## src/rtl/pkt_dispatcher_if.sv

```systemverilog
// Stream bundle between the packet source, the dispatcher and its matcher lanes.
// The dispatcher uses the slave view; whoever feeds it and consumes the lanes uses master.
interface pkt_dispatcher_if #(
   parameter int NUM_LANES = 2,
   parameter int DATA_W    = 8
);
   logic [DATA_W-1:0]           in_data;
   logic                        in_valid;
   logic                        in_sop;
   logic                        in_eop;
   logic                        in_ready;
   logic [NUM_LANES*DATA_W-1:0] lane_data;
   logic [NUM_LANES-1:0]        lane_valid;
   logic [NUM_LANES-1:0]        lane_sop;
   logic [NUM_LANES-1:0]        lane_eop;
   logic [NUM_LANES-1:0]        lane_stall;

   modport master (
      output in_data, in_valid, in_sop, in_eop,
      input  in_ready,
      input  lane_data, lane_valid, lane_sop, lane_eop,
      output lane_stall
   );

   modport slave (
      input  in_data, in_valid, in_sop, in_eop,
      output in_ready,
      output lane_data, lane_valid, lane_sop, lane_eop,
      input  lane_stall
   );
endinterface

```

## src/rtl/pkt_dispatcher.sv

```systemverilog
// Round-robin packet dispatcher: locks each incoming packet to one free matcher lane
// and forwards it through a one-entry register per lane.
module pkt_dispatcher #(
   parameter int NUM_LANES = 2,
   parameter int DATA_W    = 8
) (
   input  logic                         clk,
   input  logic                         rst,
   input  logic                         enable,
   pkt_dispatcher_if.slave              bus,
   output logic                         busy,
   output logic [$clog2(NUM_LANES)-1:0] active_lane,
   output logic [31:0]                  pkt_count,
   output logic [15:0]                  drop_count
);

   localparam int LW = $clog2(NUM_LANES);

   typedef enum logic {IDLE, BUSY} state_t;

   state_t                           state;
   state_t                           state_nxt;
   logic [LW-1:0]                    ptr;
   logic [LW-1:0]                    sel_lane;
   logic                             sel_found;
   logic [LW:0]                      cand;
   logic [NUM_LANES-1:0]             lane_v;
   logic [NUM_LANES-1:0]             lane_s;
   logic [NUM_LANES-1:0]             lane_e;
   logic [NUM_LANES-1:0][DATA_W-1:0] lane_d;
   logic [NUM_LANES-1:0]             lane_xfer;
   logic [NUM_LANES-1:0]             load;
   logic                             ready_c;
   logic                             accept;
   logic                             dispatch;
   logic                             drop;

   assign lane_xfer      = lane_v & ~bus.lane_stall;
   assign bus.lane_valid = lane_v;
   assign bus.lane_sop   = lane_s;
   assign bus.lane_eop   = lane_e;
   assign bus.lane_data  = lane_d;
   assign bus.in_ready   = ready_c;
   assign busy           = (state == BUSY);

   // Search starts just after the last dispatched lane and wraps, so the pointer lane is tried last.
   always_comb begin
      sel_found = 1'b0;
      sel_lane  = '0;
      cand      = '0;
      for (int k = 1; k <= NUM_LANES; k++) begin
         cand = {1'b0, ptr} + (LW+1)'(k);
         if (cand >= (LW+1)'(NUM_LANES)) begin
            cand = cand - (LW+1)'(NUM_LANES);
         end
         if (!sel_found && !lane_v[cand[LW-1:0]] && !bus.lane_stall[cand[LW-1:0]]) begin
            sel_found = 1'b1;
            sel_lane  = cand[LW-1:0];
         end
      end
   end

   always_comb begin
      state_nxt = state;
      ready_c   = 1'b0;
      accept    = 1'b0;
      dispatch  = 1'b0;
      drop      = 1'b0;
      load      = '0;
      if (!rst) begin
         case (state)
            IDLE: begin
               if (bus.in_sop) begin
                  ready_c = enable && sel_found;
               end else begin
                  ready_c = 1'b1;
               end
               accept = bus.in_valid && ready_c;
               if (accept) begin
                  if (bus.in_sop) begin
                     dispatch       = 1'b1;
                     load[sel_lane] = 1'b1;
                     if (!bus.in_eop) begin
                        state_nxt = BUSY;
                     end
                  end else begin
                     drop = 1'b1;
                  end
               end
            end
            BUSY: begin
               // The locked lane can take a new byte when empty or when its current byte leaves now.
               ready_c = !lane_v[active_lane] || !bus.lane_stall[active_lane];
               accept  = bus.in_valid && ready_c;
               if (accept) begin
                  load[active_lane] = 1'b1;
                  if (bus.in_eop) begin
                     state_nxt = IDLE;
                  end
               end
            end
            default: begin
               state_nxt = IDLE;
            end
         endcase
      end
   end

   always_ff @(posedge clk or posedge rst) begin
      if (rst) begin
         state <= IDLE;
      end else begin
         state <= state_nxt;
      end
   end

   // Pointer resets to the last lane so the very first packet lands on lane 0.
   always_ff @(posedge clk or posedge rst) begin
      if (rst) begin
         ptr         <= LW'(NUM_LANES - 1);
         active_lane <= '0;
         pkt_count   <= '0;
         drop_count  <= '0;
      end else begin
         if (dispatch) begin
            ptr         <= sel_lane;
            active_lane <= sel_lane;
            pkt_count   <= pkt_count + 32'd1;
         end
         if (drop && (drop_count != 16'hFFFF)) begin
            drop_count <= drop_count + 16'd1;
         end
      end
   end

   always_ff @(posedge clk or posedge rst) begin
      if (rst) begin
         lane_v <= '0;
         lane_s <= '0;
         lane_e <= '0;
         lane_d <= '0;
      end else begin
         for (int i = 0; i < NUM_LANES; i++) begin
            if (load[i]) begin
               lane_v[i] <= 1'b1;
               lane_s[i] <= bus.in_sop;
               lane_e[i] <= bus.in_eop;
               lane_d[i] <= bus.in_data;
            end else if (lane_xfer[i]) begin
               lane_v[i] <= 1'b0;
            end
         end
      end
   end

endmodule

```

## src/flat_wrapper.sv

```systemverilog
// flat-port wrapper written by rule: the top's interface ports become plain ports
module pkt_dispatcher_flat 
#(
   parameter int NUM_LANES = 2,
   parameter int DATA_W    = 8
)
  (clk, rst, enable, busy, active_lane, pkt_count, drop_count, bus_in_data, bus_in_valid, bus_in_sop, bus_in_eop, bus_in_ready, bus_lane_data, bus_lane_valid, bus_lane_sop, bus_lane_eop, bus_lane_stall);
  pkt_dispatcher_if #(.NUM_LANES(NUM_LANES), .DATA_W(DATA_W)) bus_i ();
  input  logic clk;
  input  logic rst;
  input  logic enable;
  output logic busy;
  output logic [$clog2(NUM_LANES)-1:0] active_lane;
  output logic [31:0] pkt_count;
  output logic [15:0] drop_count;
  input wire logic [$bits(bus_i.in_data)-1:0] bus_in_data;
  input wire logic [$bits(bus_i.in_valid)-1:0] bus_in_valid;
  input wire logic [$bits(bus_i.in_sop)-1:0] bus_in_sop;
  input wire logic [$bits(bus_i.in_eop)-1:0] bus_in_eop;
  output wire logic [$bits(bus_i.in_ready)-1:0] bus_in_ready;
  output wire logic [$bits(bus_i.lane_data)-1:0] bus_lane_data;
  output wire logic [$bits(bus_i.lane_valid)-1:0] bus_lane_valid;
  output wire logic [$bits(bus_i.lane_sop)-1:0] bus_lane_sop;
  output wire logic [$bits(bus_i.lane_eop)-1:0] bus_lane_eop;
  input wire logic [$bits(bus_i.lane_stall)-1:0] bus_lane_stall;
  assign bus_i.in_data = bus_in_data;
  assign bus_i.in_valid = bus_in_valid;
  assign bus_i.in_sop = bus_in_sop;
  assign bus_i.in_eop = bus_in_eop;
  assign bus_in_ready = bus_i.in_ready;
  assign bus_lane_data = bus_i.lane_data;
  assign bus_lane_valid = bus_i.lane_valid;
  assign bus_lane_sop = bus_i.lane_sop;
  assign bus_lane_eop = bus_i.lane_eop;
  assign bus_i.lane_stall = bus_lane_stall;
  pkt_dispatcher #(.NUM_LANES(NUM_LANES), .DATA_W(DATA_W)) u_core (.clk(clk), .rst(rst), .enable(enable), .bus(bus_i), .busy(busy), .active_lane(active_lane), .pkt_count(pkt_count), .drop_count(drop_count));
endmodule
```

## config.mk

```make
export PLATFORM = asap7
export DESIGN_NAME = pkt_dispatcher_flat
export DESIGN_NICKNAME = d
export VERILOG_FILES = /design/src/rtl/pkt_dispatcher_if.sv /design/src/rtl/pkt_dispatcher.sv /design/src/flat_wrapper.sv
export SDC_FILE = /design/constraint.sdc
export NUM_CORES = 1
export LEC_CHECK = 0
export BUFFER_PORTS_ARGS = -buffer_cell BUFx2_ASAP7_75t_R
export CAP_MARGIN = 20
export CORE_ASPECT_RATIO = 0.9
export CORE_MARGIN = 1
export CORE_UTILIZATION = 51
export CORNER = WC
export DETAILED_ROUTE_END_ITERATION = 12
export MAX_ROUTING_LAYER = M5
export PLACE_DENSITY = 0.79
export SLEW_MARGIN = 20
export SYNTH_ARGS = -nofsm -noshare
export SYNTH_HDL_FRONTEND = slang
export SYNTH_SLANG_ARGS = --single-unit
export TNS_END_PERCENT = 1
```

## constraint.sdc

```tcl
# times in ps, capacitances in fF
create_clock -name clk -period 713 [get_ports clk]
set_clock_uncertainty 15 [all_clocks]
set_input_delay 71.3 -clock clk [delete_from_list [all_inputs] [get_ports clk]]
set_output_delay 71.3 -clock clk [all_outputs]
set_load 0.5 [all_outputs]
```

==> results of run 1 <==
-- state kept, by name (all words and copies together) (netlist names) --
| signal | count |
|---|---|
| u_core.bus.lane_data | 16 |
| u_core.ptr | 1 |
| u_core.bus.lane_sop | 2 |
| u_core.bus.lane_eop | 2 |
| u_core.bus.lane_valid | 2 |
| u_core.busy | 1 |
| u_core.active_lane | 1 |
| u_core.pkt_count | 32 |
| u_core.drop_count | 16 |
-- report_power, final --
| group | switching, mW | internal (mW) |
|---|---|---|
| logic | 0.0332 | 0.0371 |
| clock network | 0.0340 | 0.0257 |
| registers | 0.0109 | 0.0922 |
-- cells in the final DEF, fill, tap and decap left out, drive strengths merged --
cell and instances:
AOI22 1, XNOR2 40, AO21 17, AND4 6, OAI21 9, OA21 12, AOI21 1, BUF 107
TIEHI 73, NAND2 7, OA211 11, INV 83, AO211 1, OR5 14, OR2 3, OR4 22
AND2 8, AO22 10, NOR2 16, AND5 1, NOR3 9, DFFASRHQN 73, AND3 10, OR3 25
-- worst max-delay path, cell delays in order (launching register included) --
cell	delay, ps
DFFASRHQNx1	118
OR4x1	78
OR4x1	67
OR5x2	121
OR5x2	91
XNOR2x2	47
-- routing by layer --
metal  up-vias  wire length [µm]  global-route usage
M1        1553                 -                   -
M2        2343               445               0.209
M3         273               562               0.166
M4          54               118              0.0308
M5           0                42              0.0346
M6           0                 0                   -
M7           -                 0                   -
-- cells by family (layout without fill, tap and decap cells) --
kind of cell	after synthesis	in the layout	synth area share
AOI/OAI and AO/OA	62	62	0.118
xor gates and xnor gates	40	40	0.113
other	1	73	0.000756
and+or+nand+nor	121	121	0.211
buffers and inverters	93	190	0.0786
DFF	73	73	0.478
-- path summary, 6_finish.rpt --
| kind | startpoint | endpoint | cells after the start |
|---|---|---|---|
| setup / recovery | u_core.pkt_count[3]$_DFFE_PP0P_ | u_core.pkt_count[28]$_DFFE_PP0P_ | 5 |
| hold / removal | bus_in_data[1] | u_core.bus.lane_data[9]$_DFFE_PP0P_ | 3 |
| setup reg to reg | u_core.pkt_count[3]$_DFFE_PP0P_ | u_core.pkt_count[28]$_DFFE_PP0P_ | 5 |
| hold reg to reg | u_core.drop_count[15]$_DFFE_PP0P_ | u_core.drop_count[15]$_DFFE_PP0P_ | 1 |
| max in group asynchronous | rst | u_core.ptr$_DFFE_PP1P_ | 4 |
| min in group asynchronous | rst | u_core.busy$_DFFE_PP0N_ | 3 |
-- layout make-up --
| cell class | count | area, µm² | area share |
|---|---|---|---|
| sequential | 73 | 27.7 | 0.390 |
| multi-input combinational | 223 | 25.6 | 0.361 |
| timing repair buffer | 95 | 7.26 | 0.102 |
| inverter | 79 | 3.48 | 0.0491 |
| tie | 73 | 3.19 | 0.0450 |
| tap | 74 | 2.16 | 0.0304 |
| clock buffer | 12 | 1.24 | 0.0175 |
| clock inverter | 4 | 0.335 | 0.00473 |
==> results.toml, run 1 <==
[layout]
fillers = 590
area_growth_syn_to_layout_pct = 22.6
finalNonFillerCells = 633
diodes = 0
final_nets = 570
post-route-cell-area_um2 = 70.9
utilization = 0.635
drive_gt1_frac = 0.336

[flow_run]
drv_cap = 0

[setup_path]
cp.required_ps = 764
start_kind = "register"
crit_type = "register to register"
crit_path_end_kind = "register"
rrSetupSlack_ps = 146
critPathArrivalTime_ps = 618
cp_max_fo = 13

[cts]
cts_tree = "done"
clkSinkCount = 73
cts_buffers = 9
clock_latency_ps = 93
root_buffer = "BUFx4"
cts_setup_buffers = 0
hold_buffers = 2
clk_path_buf_depth = 2
clk_pin_slew_ps = 36
cts_resized = 0
htree_levels = 3

[logic_synthesis]
avgSynthCellArea_um2 = 0.148
ys_seq_elements = 73
netlist_top_cells_area = "DFFASRHQNx1 (48%), XNOR2x2 (9.1%), INVx1 (6.0%)"
synth-main-ff-cell = "DFFASRHQNx1"
yosys_warnings = 1
async_flop_share = 1.00
synth_common_cells = "INVx1 (79), DFFASRHQNx1 (73), XNOR2x2 (33)"
ys_types = 29
synthCells = 390
syn-cell-area_um2 = 57.9
ys_seq_area_frac = 0.478
yosys.area.top_type = "DFFASRHQNx1"
synth_top_area_share = 0.478
synth.most_common_cell = "INVx1"

[grt]
grt_max_degree = 54
grt_pass1_wl_um = 1850
grt_pass1_vias = 3848
overflow = 0
grt_usage = 0.116

[route]
ant_nets = 0
vias = 4223
wl_um = 1170
first_pass_iters = 3
drc = 0
viasPerCell = 6.67
wire_per_inst_um = 1.84
drtIter0Drc = 113

[placed_design]
preCtsSetupSlack_ps = 151
routabilityCongestion = 0.617
dp_cells = 612
dpl.hpwl_um = 870
io_buffers = 88
post_dp_cell_area_um2 = 68.7

[floorplanning]
die_x_um = 13.2
std_cell_rows = 37
core_um2 = 112
die_h_um = 12.1
ios = 89
die_area_um2 = 160
start_util = 0.518

[sta]
fmax_ghz = 1.76
fin_crit_sh = 0.795
relSlewSlack = 0.494
finalMaxSlewViolations = 0
finalWorstSetupSlack_ps = 146
tightest_slew_ps = 162
setup-tns-final_ps = 0
finalHoldViolCount = 0
whs_ps = 13.7
setup_viol = 0
grt_setup_unrepaired = "no"
period_minus_slack_ps = 567

[power]
power_leakage_nw = 728
p_total_uw = 234
p_per_area_nw_per_um2 = 3300
ir_drop_uv = 2630

[worst_hold_path]
min_path_type = "input port to register"

[outcome]
status = "completed"
(Power assumes the default switching activity.)
==> inputs of run 2 (changes only) <==
clock period = 500 ps   (was 713 ps; I/O delays follow)
==> run 2 against run 1 <==
  * The flow now finishes with violations (setup timing)
  * Sequential power is 40% higher
  * Register-to-register slack worse by 170 ps
  * Hold slack lost 6.8 ps
  * Global-route usage up 0.30 points
  * Sequential share of layout area is 1.6 points lower
  * Power increased by 47%
==> results.toml, run 2 (synthesis results as in run 1) <==
[layout]
post-route-cell-area_um2 = 74.0
mostFrequentLayoutCells = "BUFx2 (136), INVx1 (78), DFFASRHQNx1 (73), TIEHIx1 (73), XNOR2x2 (33)"
final_nets = 612
final_common_cell = "BUFx2"
largest_reg_flops = 32
utilization = 0.663
finalNonFillerCells = 675
drive_gt1_frac = 0.383
area_growth_syn_to_layout_pct = 27.9
diodes = 0
top_register = "u_core.pkt_count"

[setup_path]
cp_max_fo = 5
cp_top_family = "simple AND/OR/NAND/NOR gates"
r2r_cells = 6
critPathBufInv = 1
critPathArrivalTime_ps = 568
crit_type = "register to register"
path_depth = 6
worstPathCellList = "OR4x1, OR4x1, OR5x2, BUFx6f, OR5x2, XNOR2x2"
crit_path_end_kind = "register"
rrSetupSlack_ps = -20
cp.required_ps = 549
cpPeakStageDelay_ps = 99
slowest_stage = "DFFASRHQNx1"
start_kind = "register"

[floorplanning]
core_um2 = 112
std_cell_rows = 37
die_area_um2 = 160
die_h_um = 12.1
die_x_um = 13.2
start_util = 0.518
ios = 89

[sta]
finalMaxSlewViolations = 0
finalWorstSetupSlack_ps = -19.7
setup_viol = 8
relSlewSlack = 0.294
tightest_slew_ps = 226
grt_setup_unrepaired = "yes"
finalHoldViolCount = 0
period_minus_slack_ps = 520
fin_crit_sh = 1.04
fmax_ghz = 1.92
whs_ps = 6.89

[placed_design]
preCtsSetupSlack_ps = -19.0
dpl.hpwl_um = 886
io_buffers = 88
routabilityCongestion = 0.637
dp_cells = 640
post_dp_cell_area_um2 = 70.7

[grt]
overflow = 0
grt_pass1_vias = 4149
grt_pass1_wl_um = 1920
grt_max_degree = 43
grt_usage = 0.119

[route]
viasPerCell = 6.39
wire_per_inst_um = 1.74
drtIter0Drc = 143
wl_um = 1180
ant_nets = 0
vias = 4313
first_pass_iters = 2
drc = 0

[power]
power_leakage_nw = 791
p_per_area_nw_per_um2 = 4660
ir_drop_uv = 3220

[worst_hold_path]
whs_path_depth = 3
min_path_type = "input port to register"

[cts]
root_buffer = "BUFx4"
clock_latency_ps = 91
clkSinkCount = 73
clk_pin_slew_ps = 34
cts_tree = "done"
clk_path_buf_depth = 2
cts_buffers = 9
htree_levels = 3

[outcome]
violations = "setup timing"
status = "complete, but fails checks"

[flow_run]
drv_cap = 0
## run 2: cell count changes in the layout (fill, tap and decap cells not counted)
cell,before,now
BUFx12f,1,0
BUFx2,94,136
BUFx6f,0,1
BUFx8,1,2
INVx3,3,2
## run 2: where the power goes
group	total (mW)	switching, mW	internal (mW)
Sequential	0.144	0.0126	0.132
Clock	0.0937	0.0474	0.0463
Combinational	0.107	0.0509	0.0553
## run 2: per-layer routing
metal	wire [µm]	up-vias	GRT usage	share of wire
M1	-	1637	-	-
M2	441	2341	0.209	0.38
M3	565	278	0.180	0.48
M4	120	57	0.0244	0.10
M5	48	0	0.0364	0.041
M6	0	0	-	0
M7	0	-	-	0
## run 2: final cells by class
cell class,instances,area (µm²)
clock buffers,13,1.55
clock inverters,3,0.262
fillers,586,37.7
inverters,79,3.48
multi-input cells,223,25.6
flip-flops and latches,73,27.7
well taps,74,2.16
tie cells,73,3.19
repair buffers,137,10.1
## run 2: repair_timing
| action | in CTS | in global routing |
|---|---|---|
| endpoints found under the setup margin | 7 | 23 |
| hold endpoints to repair | 12 | 1 |
| hold buffers | 13 | 1 |
| pin swaps | 8 | 12 |
| cloned | 0 | 0 |
| setup buffers | 4 | 1 |
| resized for setup | 0 | 0 |
## run 2: path summary, 6_finish.rpt
kind / from / to
worst max-delay path: u_core.pkt_count[2]$_DFFE_PP0P_ / u_core.pkt_count[28]$_DFFE_PP0P_
worst min-delay path: enable / u_core.ptr$_DFFE_PP1P_
worst max register to register: u_core.pkt_count[2]$_DFFE_PP0P_ / u_core.pkt_count[28]$_DFFE_PP0P_
worst min register to register: u_core.drop_count[15]$_DFFE_PP0P_ / u_core.drop_count[15]$_DFFE_PP0P_
max in group asynchronous: rst / u_core.ptr$_DFFE_PP1P_
min in group asynchronous: rst / u_core.bus.lane_sop[1]$_DFFE_PP0P_
## run 2: worst reg2reg max path, delay by kind of cell, from the launching register on
kind / cells / stage delay, ps
xor gates and xnor gates: 1 / 46
buffers and inverters: 1 / 35
DFF: 1 / 99
and+or+nand+nor: 4 / 299
## run 2: stage by stage
step / setup TNS [ps] / total power [mW]
global route: -189 / 0.359
CTS: -84.0 / 0.347
global placement: -44.0 / 0.251
detailed placement: -79.8 / 0.253
finish: -95.0 / 0.345
floorplan: -94.2 / 0.216
==> inputs of run 3 (changes only) <==
GPL_ROUTABILITY_DRIVEN = 1   (was default)
SKIP_LAST_GASP = 1   (was default)
==> run 3 against run 2 <==
  * The flow still finishes with violations (setup timing)
  * Clock-buffer cell count unchanged
  * Cell count unchanged
  * Die area unchanged
  * Routed wire length increased by 0.17%
  * First-iteration DRC count decreased by 14%
  * Register-to-register slack about the same
  * Clock power about the same
  * Setup slack improved by 0.42 ps
  * Hold slack got worse by 0.072 ps
  * Sequential share of layout area unchanged
  * Design area unchanged
  * Fmax about the same
==> results.toml, run 3 (synthesis results as in run 1) <==
[outcome]
status = "complete, but fails checks"
violations = "setup timing"

[floorplanning]
std_cell_rows = 37
ios = 89
core_um2 = 112
die_x_um = 13.2
start_util = 0.518
die_area_um2 = 160
die_h_um = 12.1

[setup_path]
start_kind = "register"
cp.required_ps = 550
worstPathCellList = "OR4x1, OR4x1, OR5x2, BUFx6f, OR5x2, XNOR2x2"
cpPeakStageDelay_ps = 99
crit_type = "register to register"
crit_path_end_kind = "register"
r2r_cells = 6
rrSetupSlack_ps = -19
worstReg2RegEnd = "u_core.pkt_count[28]$_DFFE_PP0P_"
slowest_stage = "DFFASRHQNx1"
critPathArrivalTime_ps = 569
cp_max_fo = 5
r2r_start = "u_core.pkt_count[2]$_DFFE_PP0P_"

[placed_design]
dpl.hpwl_um = 886
post_dp_cell_area_um2 = 70.7
preCtsSetupSlack_ps = -19.0
io_buffers = 88
routabilityCongestion = 0.637

[worst_hold_path]
min_from = "enable"
min_path_type = "input port to register"
hold_end = "u_core.ptr$_DFFE_PP1P_"
whs_path_depth = 3

[route]
wire_per_inst_um = 1.75
wl_um = 1180
vias = 4323
wl_m4_um = 127
viasPerCell = 6.40
drc = 0
dr_wl_m3_um = 567
first_pass_iters = 2
ant_nets = 0
wl_m2_um = 433
drtIter0Drc = 123

[sta]
finalMaxSlewViolations = 0
finalHoldViolCount = 0
fin_crit_sh = 1.04
grt_setup_unrepaired = "yes"
fmax_ghz = 1.93
setup_viol = 9
tightest_slew_ps = 224
period_minus_slack_ps = 519
setup-tns-final_ps = -118
finalWorstSetupSlack_ps = -19.2
relSlewSlack = 0.299

[layout]
final_common_cell = "BUFx2"
final_nets = 612
area_growth_syn_to_layout_pct = 27.9
fillers = 586
mostFrequentLayoutCells = "BUFx2 (136), INVx1 (78), DFFASRHQNx1 (73), TIEHIx1 (73), XNOR2x2 (33)"
largest_reg_flops = 32
post-route-cell-area_um2 = 74.0
utilization = 0.663
top_register = "u_core.pkt_count"
diodes = 0
drive_gt1_frac = 0.383

[cts]
htree_levels = 3
cts_tree = "done"
root_buffer = "BUFx4"
cts_resized = 0
clock_latency_ps = 92
cts_buffers = 9
clk_pin_slew_ps = 34
clkSinkCount = 73
clk_path_buf_depth = 2

[flow_run]
drv_cap = 0

[power]
p_per_area_nw_per_um2 = 4660
ir_drop_uv = 3220
p_total_uw = 345
power_leakage_nw = 791

[grt]
grt_max_degree = 43
grt_pass1_vias = 4144
grt_usage = 0.119
grt_pass1_wl_um = 1910
overflow = 0
==> run 3: cell counts in the layout (fill, tap and decap cells not counted) <==
No cell type changed its count.
==> run 3: metrics by stage <==
step / hold slack [ps] / cells
floorplan: 45.1 / 462
global placement: 72.3 / 640
detailed placement: 73.7 / 640
CTS: 1.58 / 673
finish: 6.82 / 675
global route: 1.33 / 675
==> run 3: cell type report <==
| cell class | instances | area [µm²] | share of cell area |
|---|---|---|---|
| inverters | 79 | 3.48 | 0.0471 |
| tie cells | 73 | 3.19 | 0.0432 |
| multi-input cells | 223 | 25.6 | 0.346 |
| clock inverters | 3 | 0.262 | 0.00355 |
| clock buffers | 13 | 1.55 | 0.0209 |
| flip-flops and latches | 73 | 27.7 | 0.374 |
| well taps | 74 | 2.16 | 0.0292 |
| repair buffers | 137 | 10.1 | 0.136 |
==> run 3: layer usage <==
metal | vias up | global-route usage | part of all wire
M1 | 1637 | - | -
M2 | 2330 | 0.209 | 0.37
M3 | 299 | 0.180 | 0.48
M4 | 57 | 0.0244 | 0.11
M5 | 0 | 0.0364 | 0.042
M6 | 0 | - | 0
M7 | - | - | 0
==> run 3: timing repair <==
action,CTS,global route
hold buffers,13,1
pin swaps,3,2
endpoints found under the setup margin,7,23
setup buffers,4,1
endpoints found under the hold margin,12,1
==> run 3: worst max path at each step <==
stage                               startpoint                          endpoint  slack [ps]  depth (start not counted)
2_1_floorplan  u_core.pkt_count[3]$_DFFE_PP0P_  u_core.pkt_count[29]$_DFFE_PP0P_         -15                          6
3_3_place_gp   u_core.pkt_count[5]$_DFFE_PP0P_  u_core.pkt_count[28]$_DFFE_PP0P_         -12                          5
3_5_place_dp   u_core.pkt_count[5]$_DFFE_PP0P_  u_core.pkt_count[22]$_DFFE_PP0P_         -19                          6
4_1_cts        u_core.pkt_count[5]$_DFFE_PP0P_  u_core.pkt_count[28]$_DFFE_PP0P_         -19                          6
5_1_grt        u_core.pkt_count[2]$_DFFE_PP0P_  u_core.pkt_count[28]$_DFFE_PP0P_         -26                          6
6_report       u_core.pkt_count[2]$_DFFE_PP0P_  u_core.pkt_count[28]$_DFFE_PP0P_         -19                          6
==> run 3: power by group <==
group / switching [mW] / leakage (nW) / internal (mW)
clock: 0.0476 / 30.9 / 0.0463
sequential: 0.0126 / 161 / 0.132
combinational: 0.0509 / 599 / 0.0553
==> run 3: worst max-delay path, delay by kind of cell, from the launching register on <==
family | cells | cell delay (ps)
simple gates | 4 | 298
flops | 1 | 99
buf+inv | 1 | 35
xor+xnor | 1 | 46
